This run uses the IHP SG13G2 PDK with a modified .lib file. The gates' delay, capacitance and power values were changed, so the results differ from those of the original IHP SG13G2. The other PDK files (.lef, .gds, wire RC) are unchanged.

File: src/rtl/divider_pkg.sv
// divider_pkg: shared definitions for the iterative restoring divider.
//   state_t   - controller states (idle, calculating, result presented)
//   cnt_width - bit counter width able to hold the value DATA_WIDTH_1
package divider_pkg;

    typedef enum logic [1:0] {
        ST_IDLE = 2'd0,
        ST_CALC = 2'd1,
        ST_DONE = 2'd2
    } state_t;

    function automatic int unsigned cnt_width(input int unsigned w);
        return $clog2(w + 1);
    endfunction

endpackage

File: src/rtl/divider_step.sv
// divider_step: one combinational radix-2 restoring division step.
//   pr        in  DATA_WIDTH_2  partial remainder (always < divisor)
//   bit_in    in  1             next dividend bit, shifted into the LSB
//   divisor   in  DATA_WIDTH_2  divisor
//   new_pr    out DATA_WIDTH_2  partial remainder after compare/subtract
//   q_bit     out 1             resulting quotient bit
module divider_step #(
    parameter int unsigned DATA_WIDTH_2 = 8
) (
    input  logic [DATA_WIDTH_2-1:0] pr,
    input  logic                    bit_in,
    input  logic [DATA_WIDTH_2-1:0] divisor,
    output logic [DATA_WIDTH_2-1:0] new_pr,
    output logic                    q_bit
);

    // The shifted value needs one extra bit; after a successful subtract the
    // result is below the divisor, so a DATA_WIDTH_2-bit difference is exact.
    logic [DATA_WIDTH_2:0] shifted;

    always_comb begin
        shifted = {pr, bit_in};
        q_bit   = (shifted >= {1'b0, divisor});
        new_pr  = q_bit ? (shifted[DATA_WIDTH_2-1:0] - divisor)
                        : shifted[DATA_WIDTH_2-1:0];
    end

endmodule

File: src/rtl/divider.sv
// divider: iterative unsigned restoring divider, one quotient bit per clock,
// behind a start/busy/done handshake.
//   clk, rst_n     clock (rising edge), asynchronous active-low reset
//   start_i        request; operands sampled when accepted (IDLE or DONE)
//   data1_i        dividend, DATA_WIDTH_1 bits
//   data2_i        divisor, DATA_WIDTH_2 bits
//   busy_o         high while calculating
//   done_o         one-cycle pulse, results valid
//   quotient_o     quotient (all ones on divide by zero)
//   remainder_o    remainder (zero on divide by zero)
//   div_by_zero_o  set together with done_o when the divisor was zero
module divider
    import divider_pkg::*;
#(
    parameter int unsigned DATA_WIDTH_1 = 16,
    parameter int unsigned DATA_WIDTH_2 = 8
) (
    input  logic                    clk,
    input  logic                    rst_n,
    input  logic                    start_i,
    input  logic [DATA_WIDTH_1-1:0] data1_i,
    input  logic [DATA_WIDTH_2-1:0] data2_i,
    output logic                    busy_o,
    output logic                    done_o,
    output logic [DATA_WIDTH_1-1:0] quotient_o,
    output logic [DATA_WIDTH_2-1:0] remainder_o,
    output logic                    div_by_zero_o
);

    localparam int unsigned CW = cnt_width(DATA_WIDTH_1);
    localparam logic [CW-1:0] CNT_LOAD = CW'(DATA_WIDTH_1);

    state_t state, state_nxt;

    logic [CW-1:0]           count;
    // Dividend bits leave at the MSB while quotient bits enter at the LSB,
    // so one register serves as both operand and quotient shifter.
    logic [DATA_WIDTH_1-1:0] shift_q;
    logic [DATA_WIDTH_2-1:0] divisor_q;
    logic [DATA_WIDTH_2-1:0] pr_q;

    logic [DATA_WIDTH_2-1:0] pr_nxt;
    logic                    q_bit;
    logic                    accept;
    logic                    zero_div;
    logic                    last_step;

    divider_step #(
        .DATA_WIDTH_2(DATA_WIDTH_2)
    ) u_step (
        .pr      (pr_q),
        .bit_in  (shift_q[DATA_WIDTH_1-1]),
        .divisor (divisor_q),
        .new_pr  (pr_nxt),
        .q_bit   (q_bit)
    );

    always_ff @(posedge clk or negedge rst_n) begin
        if (!rst_n) begin
            state <= ST_IDLE;
        end else begin
            state <= state_nxt;
        end
    end

    always_comb begin
        accept    = start_i && (state != ST_CALC);
        zero_div  = (data2_i == '0);
        // The final step is folded into the CALC->DONE edge so that CALC
        // lasts exactly DATA_WIDTH_1 cycles.
        last_step = (state == ST_CALC) && (count == CW'(1));
        state_nxt = state;
        busy_o    = 1'b0;
        done_o    = 1'b0;
        case (state)
            ST_IDLE, ST_DONE: begin
                done_o = (state == ST_DONE);
                if (accept) begin
                    state_nxt = zero_div ? ST_DONE : ST_CALC;
                end else begin
                    state_nxt = ST_IDLE;
                end
            end
            ST_CALC: begin
                busy_o = 1'b1;
                if (last_step) begin
                    state_nxt = ST_DONE;
                end
            end
            default: begin
                state_nxt = ST_IDLE;
            end
        endcase
    end

    always_ff @(posedge clk or negedge rst_n) begin
        if (!rst_n) begin
            count         <= '0;
            shift_q       <= '0;
            divisor_q     <= '0;
            pr_q          <= '0;
            quotient_o    <= '0;
            remainder_o   <= '0;
            div_by_zero_o <= 1'b0;
        end else if (accept) begin
            shift_q   <= data1_i;
            divisor_q <= data2_i;
            pr_q      <= '0;
            count     <= CNT_LOAD;
            if (zero_div) begin
                quotient_o    <= '1;
                remainder_o   <= '0;
                div_by_zero_o <= 1'b1;
            end
        end else if (state == ST_CALC) begin
            shift_q <= {shift_q[DATA_WIDTH_1-2:0], q_bit};
            pr_q    <= pr_nxt;
            count   <= count - CW'(1);
            if (last_step) begin
                quotient_o    <= {shift_q[DATA_WIDTH_1-2:0], q_bit};
                remainder_o   <= pr_nxt;
                div_by_zero_o <= 1'b0;
            end
        end
    end

endmodule

File: config.mk
export PLATFORM = ihp-sg13g2
export DESIGN_NAME = divider
export DESIGN_NICKNAME = d
export VERILOG_FILES = /design/src/rtl/divider_pkg.sv /design/src/rtl/divider_step.sv /design/src/rtl/divider.sv
export SDC_FILE = /design/constraint.sdc
export NUM_CORES = 1
export LEC_CHECK = 0
export BUFFER_PORTS_ARGS = -buffer_cell sg13g2_buf_2
export CAP_MARGIN = 20
export CELL_PAD_IN_SITES_DETAIL_PLACEMENT = 0
export CELL_PAD_IN_SITES_GLOBAL_PLACEMENT = 1
export CORE_AREA = 18 18 138 141
export DETAILED_ROUTE_END_ITERATION = 12
export DIE_AREA = 0 0 156 159
export GPL_TIMING_DRIVEN = 0
export HOLD_SLACK_MARGIN = 0.15
export LIB_FILES = /design/modified/sg13g2_stdcell_typ_1p20V_25C.lib
export PLACE_DENSITY = 0.83
export RECOVER_POWER = 50
export SYNTH_ARGS = -nofsm -noshare
export SYNTH_HDL_FRONTEND = slang
export SYNTH_SLANG_ARGS = --single-unit
File: constraint.sdc
create_clock -name clk -period 1.3 [get_ports clk]
set_input_delay 0.065 -clock clk [delete_from_list [all_inputs] [get_ports clk]]
set_output_delay 0.065 -clock clk [all_outputs]
set_load 0.05 [all_outputs]
File: ihp-sg13g2_excerpts/config.mk
# Excerpt of ihp-sg13g2/config.mk
# The design's config.mk overrides what is set with ?=.
export DONT_USE_CELLS += \
sg13g2_lgcp_1 \
sg13g2_sighold \
sg13g2_slgcp_1 \
sg13g2_dfrbp_2
export MIN_ROUTING_LAYER    ?= Metal2
export MAX_ROUTING_LAYER    ?= Metal5
File: ihp-sg13g2_excerpts/tech.lef
# Excerpt of ihp-sg13g2/lef/sg13g2_tech.lef
LAYER Metal2
  TYPE ROUTING ;
  DIRECTION VERTICAL ;
  PITCH 0.48 ;
  WIDTH 0.20 ;
END Metal2
LAYER Metal3
  TYPE ROUTING ;
  DIRECTION HORIZONTAL ;
  PITCH 0.42 ;
  WIDTH 0.20 ;
END Metal3
LAYER Metal4
  TYPE ROUTING ;
  DIRECTION VERTICAL ;
  PITCH 0.48 ;
  WIDTH 0.20 ;
END Metal4
LAYER Metal5
  TYPE ROUTING ;
  DIRECTION HORIZONTAL ;
  PITCH 0.42 ;
  WIDTH 0.20 ;
END Metal5
# Excerpt of ihp-sg13g2/lef/sg13g2_stdcell.lef
SITE CoreSite
  CLASS CORE ;
  SIZE 0.48 BY 3.78 ;
END CoreSite
File: ihp-sg13g2_excerpts/setRC.tcl
# Excerpt of ihp-sg13g2/setRC.tcl
# kohm/um and pF/um, for estimates until the routed wires are extracted.
set_layer_rc -layer Metal2 -resistance 2.53519E-03 -capacitance 1.69121E-04
set_layer_rc -layer Metal3 -resistance 1.54329E-03 -capacitance 1.82832E-04
set_layer_rc -layer Metal4 -resistance 6.31424E-04 -capacitance 1.66454E-04
set_layer_rc -layer Metal5 -resistance 6.84051E-04 -capacitance 8.57431E-05
set_wire_rc -signal -resistance 2.07259E-03 -capacitance 1.73072E-04
set_wire_rc -clock -resistance 2.48603E-03 -capacitance 1.44812E-04
File: ihp-sg13g2_excerpts/modified/cells.lib
/* modified .lib (not the original values) */
/* An excerpt, not the whole library; the values are the modified ones that the flow read. Cells:
   for some kinds of gate, the type with the most instances after synthesis of the first run. Some
   cells of the worst setup path after layout of the first run are included. Delay tables are given
   for some arcs of that path, cut to the rows and columns near its slews and loads. Of an arc's
   conditions, only those that set its delay on the path are kept. The other tables are samples, cut
   to their first index points. Other cells, attributes and tables are omitted. */
/* /design/modified/sg13g2_stdcell_typ_1p20V_25C.lib (modified) */
library (sg13g2_stdcell_typ_1p20V_25C) {
  delay_model : table_lookup;
  capacitive_load_unit (1,pf);
  leakage_power_unit : "1pW";
  time_unit : "1ns";
  voltage_unit : "1V";
  nom_voltage : 1.2;
  power_lut_template (POWER_7x7ds1) {
    variable_1 : input_transition_time;
    variable_2 : total_output_net_capacitance;
  }
  lu_table_template (TIMING_DELAY_7x7ds1) {
    variable_1 : input_net_transition;
    variable_2 : total_output_net_capacitance;
  }
  power_lut_template (passive_POWER_7x1ds1) {
    variable_1 : input_transition_time;
  }
  cell (sg13g2_a22oi_1) {
    area : 10.8486;
    cell_leakage_power : 190.245;
    pin (Y) {
      direction : "output";
      function : "!((A1*A2)+(B1*B2))";
      max_capacitance : 0.3;
      timing () {
        related_pin : "A2";
        timing_sense : negative_unate;
        timing_type : combinational;
        when : "(A1 * B1)";
        cell_fall (TIMING_DELAY_7x7ds1) {
          index_1 ("0.0186, 0.0966, 0.174");
          index_2 ("0.001, 0.0234");
          values ( \
            "0.046447, 0.137618", \
            "0.0754283, 0.173457", \
            "0.0951448, 0.20481" \
          );
        }
      }
    }
    pin (A1) {
      direction : "input";
      capacitance : 0.00366226;
    }
    pin (A2) {
      direction : "input";
      capacitance : 0.00365291;
    }
    pin (B1) {
      direction : "input";
      capacitance : 0.00358469;
    }
    pin (B2) {
      direction : "input";
      capacitance : 0.00355816;
    }
  }
  cell (sg13g2_and2_1) {
    area : 9.072;
    cell_leakage_power : 132.106;
    pin (X) {
      direction : "output";
      function : "(A*B)";
      max_capacitance : 0.3;
    }
    pin (A) {
      direction : "input";
      capacitance : 0.00211032;
    }
    pin (B) {
      direction : "input";
      capacitance : 0.00210498;
    }
  }
  cell (sg13g2_and4_1) {
    area : 14.5152;
    pin (X) {
      direction : "output";
      function : "(A*B*C*D)";
      max_capacitance : 0.3;
      timing () {
        related_pin : "C";
        timing_sense : positive_unate;
        timing_type : combinational;
        cell_rise (TIMING_DELAY_7x7ds1) {
          index_1 ("0.0186, 0.0966, 0.174");
          index_2 ("0.001, 0.0234");
          values ( \
            "0.131607, 0.212325", \
            "0.159065, 0.240064", \
            "0.179994, 0.262107" \
          );
        }
      }
    }
    pin (A) {
      direction : "input";
      capacitance : 0.00196691;
    }
    pin (B) {
      direction : "input";
      capacitance : 0.00207151;
    }
    pin (C) {
      direction : "input";
      capacitance : 0.00206769;
    }
    pin (D) {
      direction : "input";
      capacitance : 0.00207429;
    }
  }
  cell (sg13g2_buf_1) {
    area : 7.2576;
    cell_leakage_power : 158.856;
    pin (X) {
      direction : "output";
      function : "A";
      max_capacitance : 0.3;
    }
    pin (A) {
      direction : "input";
      capacitance : 0.00199178;
    }
  }
  cell (sg13g2_buf_2) {
    area : 9.072;
    pin (X) {
      direction : "output";
      function : "A";
      max_capacitance : 0.6;
      timing () {
        related_pin : "A";
        timing_sense : positive_unate;
        timing_type : combinational;
        cell_rise (TIMING_DELAY_7x7ds1) {
          index_1 ("0.0186, 0.0966");
          index_2 ("0.001, 0.0468, 0.078");
          values ( \
            "0.0426119, 0.0959135, 0.129175", \
            "0.0710664, 0.125189, 0.158414" \
          );
        }
      }
    }
    pin (A) {
      direction : "input";
      capacitance : 0.00230495;
    }
  }
  cell (sg13g2_dfrbpq_1) {
    area : 48.9888;
    cell_leakage_power : 561.568;
    pin (Q) {
      direction : "output";
      function : "IQ";
      max_capacitance : 0.3;
      timing () {
        related_pin : "CLK";
        timing_sense : non_unate;
        timing_type : rising_edge;
        cell_fall (TIMING_DELAY_7x7ds1) {
          index_1 ("0.0186, 0.0966");
          index_2 ("0.001, 0.0234");
          values ( \
            "0.121885, 0.165203", \
            "0.151596, 0.195014" \
          );
        }
      }
    }
    pin (CLK) {
      direction : "input";
      capacitance : 0.00279738;
      internal_power () {
        rise_power (passive_POWER_7x1ds1) {
          index_1 ("0.0186, 0.0966, 0.174");
          values ( \
            "0.0149132, 0.0143917, 0.0144273" \
          );
        }
      }
    }
    pin (D) {
      direction : "input";
      capacitance : 0.00143382;
    }
    pin (RESET_B) {
      direction : "input";
      capacitance : 0.00513753;
    }
    ff (IQ,IQN) {
      clear : "RESET_B'";
      clocked_on : "CLK";
      next_state : "D";
    }
  }
  cell (sg13g2_inv_1) {
    area : 5.4432;
    cell_leakage_power : 66.1534;
    pin (Y) {
      direction : "output";
      function : "!(A)";
      max_capacitance : 0.3;
      timing () {
        related_pin : "A";
        timing_sense : negative_unate;
        timing_type : combinational;
        cell_rise (TIMING_DELAY_7x7ds1) {
          index_1 ("0.0966, 0.174");
          index_2 ("0.001, 0.0234");
          values ( \
            "0.0310701, 0.0993556", \
            "0.0385783, 0.125603" \
          );
        }
      }
    }
    pin (A) {
      direction : "input";
      capacitance : 0.00260938;
    }
  }
  cell (sg13g2_mux2_1) {
    area : 18.144;
    cell_leakage_power : 270.973;
    pin (X) {
      direction : "output";
      function : "(!S*A0)+(S*A1)";
      max_capacitance : 0.3;
      timing () {
        related_pin : "A0";
        timing_sense : positive_unate;
        timing_type : combinational;
        cell_rise (TIMING_DELAY_7x7ds1) {
          index_1 ("0.0186, 0.0966, 0.174");
          index_2 ("0.001, 0.0234");
          values ( \
            "0.0575442, 0.108982", \
            "0.0834113, 0.135091", \
            "0.101014, 0.153344" \
          );
        }
      }
    }
    pin (A0) {
      direction : "input";
      capacitance : 0.00241908;
    }
    pin (A1) {
      direction : "input";
      capacitance : 0.00250961;
    }
    pin (S) {
      direction : "input";
      capacitance : 0.00439377;
    }
  }
  cell (sg13g2_nand2_1) {
    area : 7.2576;
    cell_leakage_power : 103.994;
    pin (Y) {
      direction : "output";
      function : "!(A*B)";
      max_capacitance : 0.3;
      internal_power () {
        related_pin : "B";
        rise_power (POWER_7x7ds1) {
          index_1 ("0.0186, 0.0966, 0.174");
          index_2 ("0.001, 0.0234, 0.039");
          values ( \
            "0.00141943, 0.00152679, 0.00150883", \
            "0.00130842, 0.00142773, 0.00143152", \
            "0.00139308, 0.00138286, 0.00140986" \
          );
        }
      }
    }
    pin (A) {
      direction : "input";
      capacitance : 0.00259734;
    }
    pin (B) {
      direction : "input";
      capacitance : 0.00268031;
    }
  }
  cell (sg13g2_nand2b_1) {
    area : 9.072;
    pin (Y) {
      direction : "output";
      function : "!(!A_N*B)";
      max_capacitance : 0.3;
      timing () {
        related_pin : "A_N";
        timing_sense : positive_unate;
        timing_type : combinational;
        cell_fall (TIMING_DELAY_7x7ds1) {
          index_1 ("0.0186, 0.0966");
          index_2 ("0.0234, 0.039, 0.0648");
          values ( \
            "0.104733, 0.147025, 0.216836", \
            "0.126381, 0.168775, 0.238667" \
          );
        }
      }
    }
    pin (A_N) {
      direction : "input";
      capacitance : 0.00201796;
    }
    pin (B) {
      direction : "input";
      capacitance : 0.00272283;
    }
  }
  cell (sg13g2_nor2_1) {
    area : 7.2576;
    cell_leakage_power : 122.727;
    pin (Y) {
      direction : "output";
      function : "!(A+B)";
      max_capacitance : 0.3;
      timing () {
        related_pin : "A";
        timing_sense : negative_unate;
        timing_type : combinational;
        cell_rise (TIMING_DELAY_7x7ds1) {
          index_1 ("0.0186, 0.0966, 0.174");
          index_2 ("0.001, 0.0234");
          values ( \
            "0.0289441, 0.119313", \
            "0.0452713, 0.140788", \
            "0.0541429, 0.159525" \
          );
        }
      }
    }
    pin (A) {
      direction : "input";
      capacitance : 0.00249336;
    }
    pin (B) {
      direction : "input";
      capacitance : 0.00239363;
    }
  }
  cell (sg13g2_o21ai_1) {
    area : 9.072;
    cell_leakage_power : 88.648;
    pin (Y) {
      direction : "output";
      function : "!((A1+A2)*B1)";
      max_capacitance : 0.3;
      timing () {
        related_pin : "A1";
        timing_sense : negative_unate;
        timing_type : combinational;
        cell_rise (TIMING_DELAY_7x7ds1) {
          index_1 ("0.0186, 0.0966, 0.174");
          index_2 ("0.001, 0.0234");
          values ( \
            "0.0447838, 0.14983", \
            "0.0638834, 0.171541", \
            "0.0763023, 0.190123" \
          );
        }
      }
      internal_power () {
        related_pin : "B1";
        rise_power (POWER_7x7ds1) {
          index_1 ("0.0186, 0.0966, 0.174");
          index_2 ("0.001, 0.0234");
          values ( \
            "0.00200232, 0.00260952", \
            "0.00182099, 0.00233046", \
            "0.0019963, 0.00215943" \
          );
        }
      }
    }
    pin (A1) {
      direction : "input";
      capacitance : 0.00330412;
    }
    pin (A2) {
      direction : "input";
      capacitance : 0.00327379;
    }
    pin (B1) {
      direction : "input";
      capacitance : 0.00314544;
    }
  }
  cell (sg13g2_or4_1) {
    area : 14.5152;
    cell_leakage_power : 107.975;
    pin (X) {
      direction : "output";
      function : "(A+B+C+D)";
      max_capacitance : 0.3;
      timing () {
        related_pin : "A";
        timing_sense : positive_unate;
        timing_type : combinational;
        cell_rise (TIMING_DELAY_7x7ds1) {
          index_1 ("0.0186, 0.0966");
          index_2 ("0.001, 0.0234");
          values ( \
            "0.048636, 0.0987775", \
            "0.0796536, 0.129685" \
          );
        }
      }
    }
    pin (A) {
      direction : "input";
      capacitance : 0.00251021;
    }
    pin (B) {
      direction : "input";
      capacitance : 0.00242224;
    }
    pin (C) {
      direction : "input";
      capacitance : 0.00239046;
    }
    pin (D) {
      direction : "input";
      capacitance : 0.00231082;
    }
  }
  cell (sg13g2_xnor2_1) {
    area : 14.5152;
    cell_leakage_power : 167.5;
    pin (Y) {
      direction : "output";
      function : "!(A^B)";
      max_capacitance : 0.3;
      timing () {
        related_pin : "A";
        timing_sense : non_unate;
        timing_type : combinational;
        cell_rise (TIMING_DELAY_7x7ds1) {
          index_1 ("0.0186, 0.0966, 0.174");
          index_2 ("0.001, 0.0234, 0.039");
          values ( \
            "0.0467806, 0.160317, 0.237658", \
            "0.0704665, 0.187981, 0.265636", \
            "0.0851806, 0.211876, 0.290201" \
          );
        }
      }
    }
    pin (A) {
      direction : "input";
      capacitance : 0.00663371;
    }
    pin (B) {
      direction : "input";
      capacitance : 0.00600421;
    }
  }
}
The following results are with the modified .lib, not the original.
# ---- The excerpt's cells in the synthesized netlist of the first run
# cell count area_um2
set synth_cells_by_type {}
lappend synth_cells_by_type {dfrbpq_1 64 3135.3}
lappend synth_cells_by_type {o21ai_1 57 517.1}
lappend synth_cells_by_type {nand2_1 52 377.4}
lappend synth_cells_by_type {inv_1 43 234.1}
lappend synth_cells_by_type {a22oi_1 21 227.8}
lappend synth_cells_by_type {buf_1 19 137.9}
lappend synth_cells_by_type {nor2_1 14 101.6}
lappend synth_cells_by_type {nand2b_1 11 99.8}
lappend synth_cells_by_type {mux2_1 9 163.3}
lappend synth_cells_by_type {xnor2_1 8 116.1}
lappend synth_cells_by_type {and2_1 5 45.4}
lappend synth_cells_by_type {or4_1 4 58.1}
lappend synth_cells_by_type {and4_1 3 43.5}
lappend synth_cells_by_type {buf_2 3 27.2}
lappend synth_cells_by_type {{types not in the excerpt (18)} 87 1003.4}
lappend synth_cells_by_type {{all cells} 400 6287.9}

# ---- Slew, load and delay along the final worst setup path of the first run
# Loads are pin plus wire capacitance. Wire resistance can move a delay away from a plain table lookup.
dict set report layout_path_start {
  path_kind {reg-to-reg}
  launch_clock_arrival_ns 0.2309
}
# cell arc edges input_wire_delay_ns input_transition_ns fanout output_load_pF cell_delay_ns out_arrival_ns
set layout_path_arcs {}
lappend layout_path_arcs {dfrbpq_1 {CLK to Q} {rise to fall} 0.0000 0.0222 2 0.0085 0.1376 0.3685}
lappend layout_path_arcs {nand2b_1 {A_N to Y} {fall to fall} 0.0001 0.0275 7 0.0312 0.1283 0.4969}
lappend layout_path_arcs {inv_1 {A to Y} {fall to rise} 0.0004 0.1229 2 0.0056 0.0489 0.5462}
lappend layout_path_arcs {and4_1 {C to X} {rise to rise} 0.0000 0.0378 1 0.0026 0.1443 0.6905}
lappend layout_path_arcs {buf_1 {A to X} {rise to rise} 0.0000 0.0368 5 0.0192 0.0842 0.7747}
lappend layout_path_arcs {buf_1 {A to X} {rise to rise} 0.0002 0.0651 3 0.0191 0.0933 0.8682}
lappend layout_path_arcs {buf_2 {A to X} {rise to rise} 0.0003 0.0652 8 0.0536 0.1198 0.9883}
lappend layout_path_arcs {buf_2 {A to X} {rise to rise} 0.0003 0.0877 3 0.0180 0.0878 1.0763}
lappend layout_path_arcs {buf_1 {A to X} {rise to rise} 0.0001 0.0369 8 0.0488 0.1470 1.2234}
lappend layout_path_arcs {a22oi_1 {A2 to Y} {rise to fall} 0.0013 0.1548 1 0.0041 0.1050 1.3296}
dict set report layout_path_end {
  t_arrival_ns 1.3297
  t_required_ns 1.4275
  slack_ns 0.0978
}

The following results are with the modified .lib, not the original.
==> impl_metrics.sql, run 1 <==
INSERT INTO impl_metrics (metric_group, metric, value, unit) VALUES
('layout', 'layout-drive-gt1-share', '11.5', '%'),
('critical_path', 'setup_crit_end_kind', 'flop', ''),
('critical_path', 'crit_start', 'state[1]', ''),
('drt', 'detail_route.iter0.violations', '252', ''),
('global_route', 'maximum_number_of_pins_on_one_net_before_global_route_repair', '17', ''),
('pwr', 'p_leak', '593', 'nW'),
('critical_path', 'timing.critical_path.slowest_stage_cell', 'buf_1', ''),
('synth', 'yosys_most_used_dff', 'dfrbpq_1', ''),
('global_route', 'grt.metal4_usage', '0.0899', '%'),
('synth', 'ys_seq_elements', '64', ''),
('layout', 'postLayoutCellArea', '7920', 'um^2'),
('timing', 'timing.clock.skew', '0.00720', 'ns'),
('timing', 'worst_case_setup_margin_in_the_final_layout', '0.0979', 'ns'),
('place', 'detailedPlace.worstSlack', '-0.0826', 'ns'),
('critical_path', 'path_depth', '9', ''),
('drt', 'dr_total_vias', '3340', ''),
('layout', 'final_core_utilization', '54.8', '%'),
('timing', 'setup_viol', '0', ''),
('pwr', 'pwr_density_cell', '1380', 'nW/um^2'),
('place', 'port-buffer-count', '52', ''),
('timing', 'max_freq', '832', 'MHz'),
('critical_path', 'timing.critical_path.mode_cell', 'buf_1', ''),
('global_route', 'grt_util_metal3', '13.2', '%'),
('timing', 'unrepaired_setup_endpoints_after_global_routing', 'no', ''),
('global_route', 'first_global_vias', '3464', ''),
('critical_path', 'regToRegEndpoint', 'quotient_o[7]', ''),
('layout', 'seqCellArea', '3140', 'um^2'),
('critical_path', 'critical_path.max_stage_delay', '0.15', 'ns'),
('min_path', 'hold_class', 'input pin to async pin', ''),
('global_route', 'grt_usage', '8.13', '%'),
('timing', 'fanout_violations', '1', ''),
('place', 'dpl_cell_area', '7010', 'um^2'),
('layout', 'diodes', '0', ''),
('place', 'finalWeightedCongestion', '0.472', ''),
('clock_network', 'worst_skew_pair.late_latency', '0.23', 'ns'),
('floorplanning', 'floorplan.initialDensity', '43.5', '%'),
('critical_path', 'critical_path.cell_chain', 'nand2b_1 -> inv_1 -> and4_1 -> buf_1 -> buf_1 -> buf_2 -> buf_2 -> buf_1 -> a22oi_1', ''),
('synth', 'synth.distinct_cells', '32', ''),
('synth', 'ys.warnings.count', '1', ''),
('timing', 'max_slew.worst_pin.slew', '0.237', 'ns'),
('global_route', 'number_of_antenna_violations_at_the_first_check_in_global_routing', '0', ''),
('pwr', 'vdd_ir_drop_max', '24.1', 'mV'),
('drt', 'avgViaCountPerCell', '6.21', ''),
('critical_path', 'critical-path-top-delay-family', 'buffers and inverters', ''),
('clock_network', 'cts.reportedPaths.clkPinSlew', '0.02', 'ns'),
('run_status', 'failed_checks', 'max-fanout violations', ''),
('critical_path', 'cp_data_arrival_time', '1.33', 'ns'),
('floorplanning', 'floorplan.die.height', '159', 'um'),
('drt', 'postRouteWirelength', '14.2', 'mm'),
('drt', 'remaining_drc_errors', '0', ''),
('synth', 'syn-num-nets', '427', ''),
('critical_path', 'worst_setup_path_start_kind', 'flop', ''),
('clock_network', 'cts_tree', 'built', ''),
('drt', 'number_of_detailed_route_iterations_in_the_first_pass', '4', ''),
('critical_path', 'crit_type', 'flop to flop', ''),
('global_route', 'grt_util_metal2', '19.9', '%'),
('global_route', 'first_pass_grt_wire_length', '22.8', 'mm'),
('synth', 'syn_area', '6290', 'um^2'),
('layout', 'number_of_nets_in_the_layout', '567', ''),
('place', 'detailed_place_hpwl', '10.6', 'mm'),
('synth', 'netlist_instances', '400', ''),
('synth', 'yosys.area.top_type_share', '49.9', '%'),
('timing', 'period_minus_slack', '1.20', 'ns'),
('critical_path', 'rrSetupSlack', '0.1', 'ns'),
('global_route', 'grt.overflow.total', '0', ''),
('clock_network', 'cts_made_buffers', '17', ''),
('clock_network', 'numClockSinks', '64', ''),
('critical_path', 'worst-path-buf-inv', '6', ''),
('critical_path', 'setup.worst_path.end', 'quotient_o[7]', ''),
('floorplanning', 'floorplan.core_area', '14500', 'um^2'),
('run_status', 'status', 'finished, violations left', '');
Yosys cell counts (all sizes together), types with 7 or more instances:
cell type	number
mux2	9
nand3b	8
inv	44
nand3	16
nor3	7
nand2	53
nand2b	11
nor2b	12
buf	25
xnor2	8
nor2	14
dfrbpq	64
o21ai	57
a21oi	10
a221oi	7
a22oi	21
placed cells by master, fill, tap and decap left out, types with 6 or more instances in the layout:
cell type      instances
dlygate4sd3_1         33
nand3_1               16
buf_2                 34
buf_1                 76
a221oi_1               7
xnor2_1                8
a21oi_1               10
nor2b_1                9
nor2_1                14
mux2_1                 9
buf_8                 18
nand3b_1               8
nand2b_1              11
o21ai_1               57
nand2_1               52
inv_1                 42
nor3_1                 6
a21o_1                 6
a22oi_1               21
dfrbpq_1              64
where the power goes:
part           internal, mW  total (mW)  switching [mW]
registers              5.27        5.59           0.321
clock network         0.817        1.36           0.544
logic                  1.43        3.97            2.54
kinds of logic (layout without fill, tap and decap cells):
group / count (synthesis) / after routing / share of synthesized area (%)
simple gates: 148 / 148 / 21.2
compound gates: 101 / 101 / 16.1
buf+inv: 69 / 207 / 8.11
flops: 64 / 64 / 49.9
xor+xnor: 9 / 9 / 2.08
mux: 9 / 9 / 2.60
flip-flops by register name (all words and copies together), names as in the netlist:
register,cells
quotient_o,16
shift_q,16
divisor_q,8
pr_q,8
remainder_o,8
count,5
state,2
div_by_zero_o,1
tightest hold or removal path, stage by stage:
cell and delay (ns):
buf_1 0.04, buf_1 0.09, buf_1 0.12
worst min-delay path by stage:
stage                                end  cells past startpoint  slack, ns            from
after floorplan                 count[0]                      0       0.14           rst_n
after global placement    remainder_o[3]                      2       0.20  remainder_o[3]
after detailed placement  remainder_o[0]                      2       0.20  remainder_o[0]
after CTS                       state[1]                      3       0.19           rst_n
after global routing            state[1]                      3       0.17           rst_n
final                           state[1]                      3       0.19           rst_n
timing repair:
action                                  CTS  global route
gates resized for setup                   0             7
endpoints found under the setup margin    3            21
hold buffers                             33             0
setup buffers                             2             0
pin swaps                                 2             1
endpoints found under the hold margin    31             0
cell type report:
type / count / share of cell area [%]
repair buffers: 121 / 15.6
inverters: 44 / 3.21
plain buffers: 25 / 3.25
flip-flops and latches: 64 / 39.6
multi-input cells: 267 / 33.5
clock buffers: 17 / 4.95
routing by layer:
layer | share of wire, % | wire length, um
Metal2 | 52 | 7420
Metal3 | 45 | 6390
Metal4 | 3.0 | 433
Metal5 | 0 | 0
through the flow:
step                instances  setup TNS, ns
floorplan                 400              0
global placement          452              0
detailed placement        486         -0.108
CTS                       538              0
global route              538              0
finish                    538              0
Note: power is estimated with default switching activity, not from simulation.
==> inputs of run 2 (changes only) <==
BUFFER_PORTS_ARGS = -buffer_cell sg13g2_buf_1   (was -buffer_cell sg13g2_buf_2)
SLEW_MARGIN = 20   (was unset)
The following results are with the modified .lib, not the original.
==> impl_metrics.sql, run 2 (synthesis results as in run 1) <==
INSERT INTO impl_metrics (metric_group, metric, value, unit) VALUES
('timing', 'hold_viol', '0', ''),
('timing', 'max_freq', '832', 'MHz'),
('timing', 'period_minus_slack', '1.20', 'ns'),
('global_route', 'maximum_number_of_pins_on_one_net_before_global_route_repair', '17', ''),
('clock_network', 'worst_skew_pair.late_latency', '0.23', 'ns'),
('floorplanning', 'floorplan.die.width', '156', 'um'),
('clock_network', 'cts_made_buffers', '17', ''),
('critical_path', 'critPathMaxFanout', '8', ''),
('floorplanning', 'num_io_pins', '54', ''),
('floorplanning', 'floorplan.die.height', '159', 'um'),
('critical_path', 'setup_crit_end_kind', 'flop', ''),
('drt', 'postRouteWirelength', '14.3', 'mm'),
('floorplanning', 'die_area', '24800', 'um^2'),
('drt', 'remaining_drc_errors', '0', ''),
('place', 'port-buffer-count', '52', ''),
('global_route', 'grt_usage', '8.14', '%'),
('clock_network', 'htree_num_levels', '4', ''),
('timing', 'unrepaired_setup_endpoints_after_global_routing', 'no', ''),
('layout', 'final_core_utilization', '54.6', '%'),
('timing', 'max_slew.worst_pin.slew', '0.252', 'ns'),
('clock_network', 'numClockSinks', '64', ''),
('run_status', 'failed_checks', 'max-fanout violations', ''),
('drt', 'routedWlPerCell', '26.5', 'um'),
('layout', 'layout_commonest_cell', 'buf_1', ''),
('run_status', 'status', 'finished, violations left', ''),
('layout', 'layout-drive-gt1-share', '7.24', '%'),
('critical_path', 'crit_type', 'flop to flop', ''),
('clock_network', 'cts_root_buffer', 'buf_4', ''),
('layout', 'syn2layout_area_growth', '25.5', '%'),
('global_route', 'first_pass_grt_wire_length', '22.8', 'mm'),
('critical_path', 'critical_path.max_stage_delay', '0.15', 'ns'),
('critical_path', 'timing.critical_path.mode_cell', 'buf_1', ''),
('timing', 'setup_viol', '0', ''),
('place', 'detailedPlace.worstSlack', '-0.0803', 'ns'),
('layout', 'layout.cells.most_common_list', 'buf_1 (101), dfrbpq_1 (64), o21ai_1 (57), nand2_1 (52), inv_1 (42)', ''),
('timing', 'relative_slew_margins', '89.9', '%'),
('drt', 'highest_layer', 'Metal5', ''),
('layout', 'reg_top3', 'quotient_o x16, shift_q x16', ''),
('drt', 'number_of_detailed_route_iterations_in_the_first_pass', '4', ''),
('drt', 'wl_metal2', '7.23', 'mm'),
('critical_path', 'critPathRequiredTime', '1.42', 'ns'),
('timing', 'worst_hold_slack', '0.186', 'ns'),
('pwr', 'vdd_ir_drop_max', '18.5', 'mV'),
('floorplanning', 'floorplan.core_area', '14500', 'um^2'),
('critical_path', 'worst-path-buf-inv', '6', ''),
('critical_path', 'timing.critical_path.slowest_stage_cell', 'dfrbpq_1', ''),
('job', 'max_cap_violations', '0', ''),
('critical_path', 'r2r_cells', '9', ''),
('pwr', 'totalPowerFinal', '10.9', 'mW'),
('floorplanning', 'tap_count', '0', ''),
('min_path', 'hold_class', 'input pin to async pin', ''),
('drt', 'ant_nets', '0', ''),
('critical_path', 'worst_setup_path_start_kind', 'flop', ''),
('place', 'detailed_place_hpwl', '10.6', 'mm'),
('pwr', 'pwr_density_cell', '1380', 'nW/um^2'),
('place', 'number_of_placed_cells_counting_well_taps', '486', ''),
('timing', 'timing.clock.skew', '0.00380', 'ns'),
('global_route', 'first_global_vias', '3454', ''),
('critical_path', 'cp_data_arrival_time', '1.33', 'ns'),
('critical_path', 'critical-path-top-delay-family', 'buffers and inverters', ''),
('clock_network', 'cts.reportedPaths.clkPinSlew', '0.02', 'ns'),
('place', 'finalWeightedCongestion', '0.476', ''),
('critical_path', 'r2r-start', 'state[0]', ''),
('drt', 'detail_route.iter0.violations', '288', ''),
('critical_path', 'regToRegEndpoint', 'quotient_o[2]', ''),
('clock_network', 'cts_tree', 'built', ''),
('critical_path', 'critical_path.cell_chain', 'nand2b_1 -> inv_1 -> and4_1 -> buf_1 -> buf_1 -> buf_2 -> buf_2 -> buf_1 -> a22oi_1', ''),
('critical_path', 'rrSetupSlack', '0.1', 'ns'),
('drt', 'dr_total_vias', '3406', ''),
('layout', 'diodes', '0', ''),
('drt', 'avgViaCountPerCell', '6.32', ''),
('floorplanning', 'floorplan.initialDensity', '43.5', '%'),
('timing', 'fanout_violations', '1', ''),
('timing', 'final_report_max_slew_violation_count', '0', ''),
('drt', 'detailroute.wirelength.metal4', '691', 'um'),
('global_route', 'grt.overflow.total', '0', ''),
('timing', 'final_min_period_over_clock_period', '92.5', '%'),
('global_route', 'number_of_antenna_violations_at_the_first_check_in_global_routing', '0', ''),
('drt', 'routed-wl-metal3', '6.33', 'mm'),
('floorplanning', 'floorplan.rows', '32', ''),
('timing', 'worst_case_setup_margin_in_the_final_layout', '0.0977', 'ns'),
('clock_network', 'clock_tree.buffer_depth', '2', ''),
('layout', 'number_of_nets_in_the_layout', '568', ''),
('layout', 'layoutNonFillerInstCount', '539', ''),
('pwr', 'p_leak', '593', 'nW');
==> run 2: cell types whose count changed in the layout (fill, tap and decap cells not counted) <==
cell    delta
nor2_2     +1
buf_2     -24
buf_1     +25
nor2_1     -1
==> run 2: repair_timing <==
item | in CTS | in global routing
pin swaps | 2 | 1
endpoints found under the setup margin | 8 | 19
hold endpoints to repair | 31 | 0
setup buffers | 2 | 1
gates resized for setup | 1 | 9
hold buffers | 33 | 0
==> run 2: where the power goes <==
part           internal, mW  switching [mW]
Clock                 0.816           0.547
Combinational          1.43            2.54
Sequential             5.27           0.318
Total                  7.52            3.40
==> run 2: cell type report <==
cell class / instances / area, um^2
buffer: 25 / 258
clock buffer: 17 / 392
fill: 827 / 6570
inverter: 44 / 254
multi-input combinational: 267 / 2650
sequential: 64 / 3140
timing repair buffer: 122 / 1200
==> run 2: per-layer routing <==
layer   vias to the layer above  global-route usage, %
Metal5                        -                      0
Metal4                        3                  0.108
Metal3                      108                   13.1
Metal2                     1587                   20.1
Metal1                     1708                      -
==> run 2: tightest hold or removal path, cell delays in order <==
cell and delay, ns:
buf_1 0.04, buf_1 0.09, buf_1 0.12
==> run 2: worst max-delay path by stage <==
stage                             from        endpoint  slack [ns]  cells after the start
after floorplan           divisor_q[2]  remainder_o[5]        0.32                      9
after global placement           rst_n    divisor_q[2]       -0.11                      1
after detailed placement  divisor_q[5]  remainder_o[5]       -0.08                     11
after CTS                     count[1]   quotient_o[2]       0.009                      8
after global routing          state[0]   quotient_o[2]       0.002                      9
final                         state[0]   quotient_o[2]         0.1                      9
==> run 2: through the flow <==
stage | setup TNS (ns) | instance area (um^2)
floorplan | 0 | 6290
global placement | -6.03 | 6670
detailed placement | -0.0952 | 6910
CTS | 0 | 7860
global route | 0 | 7890
finish | 0 | 7890
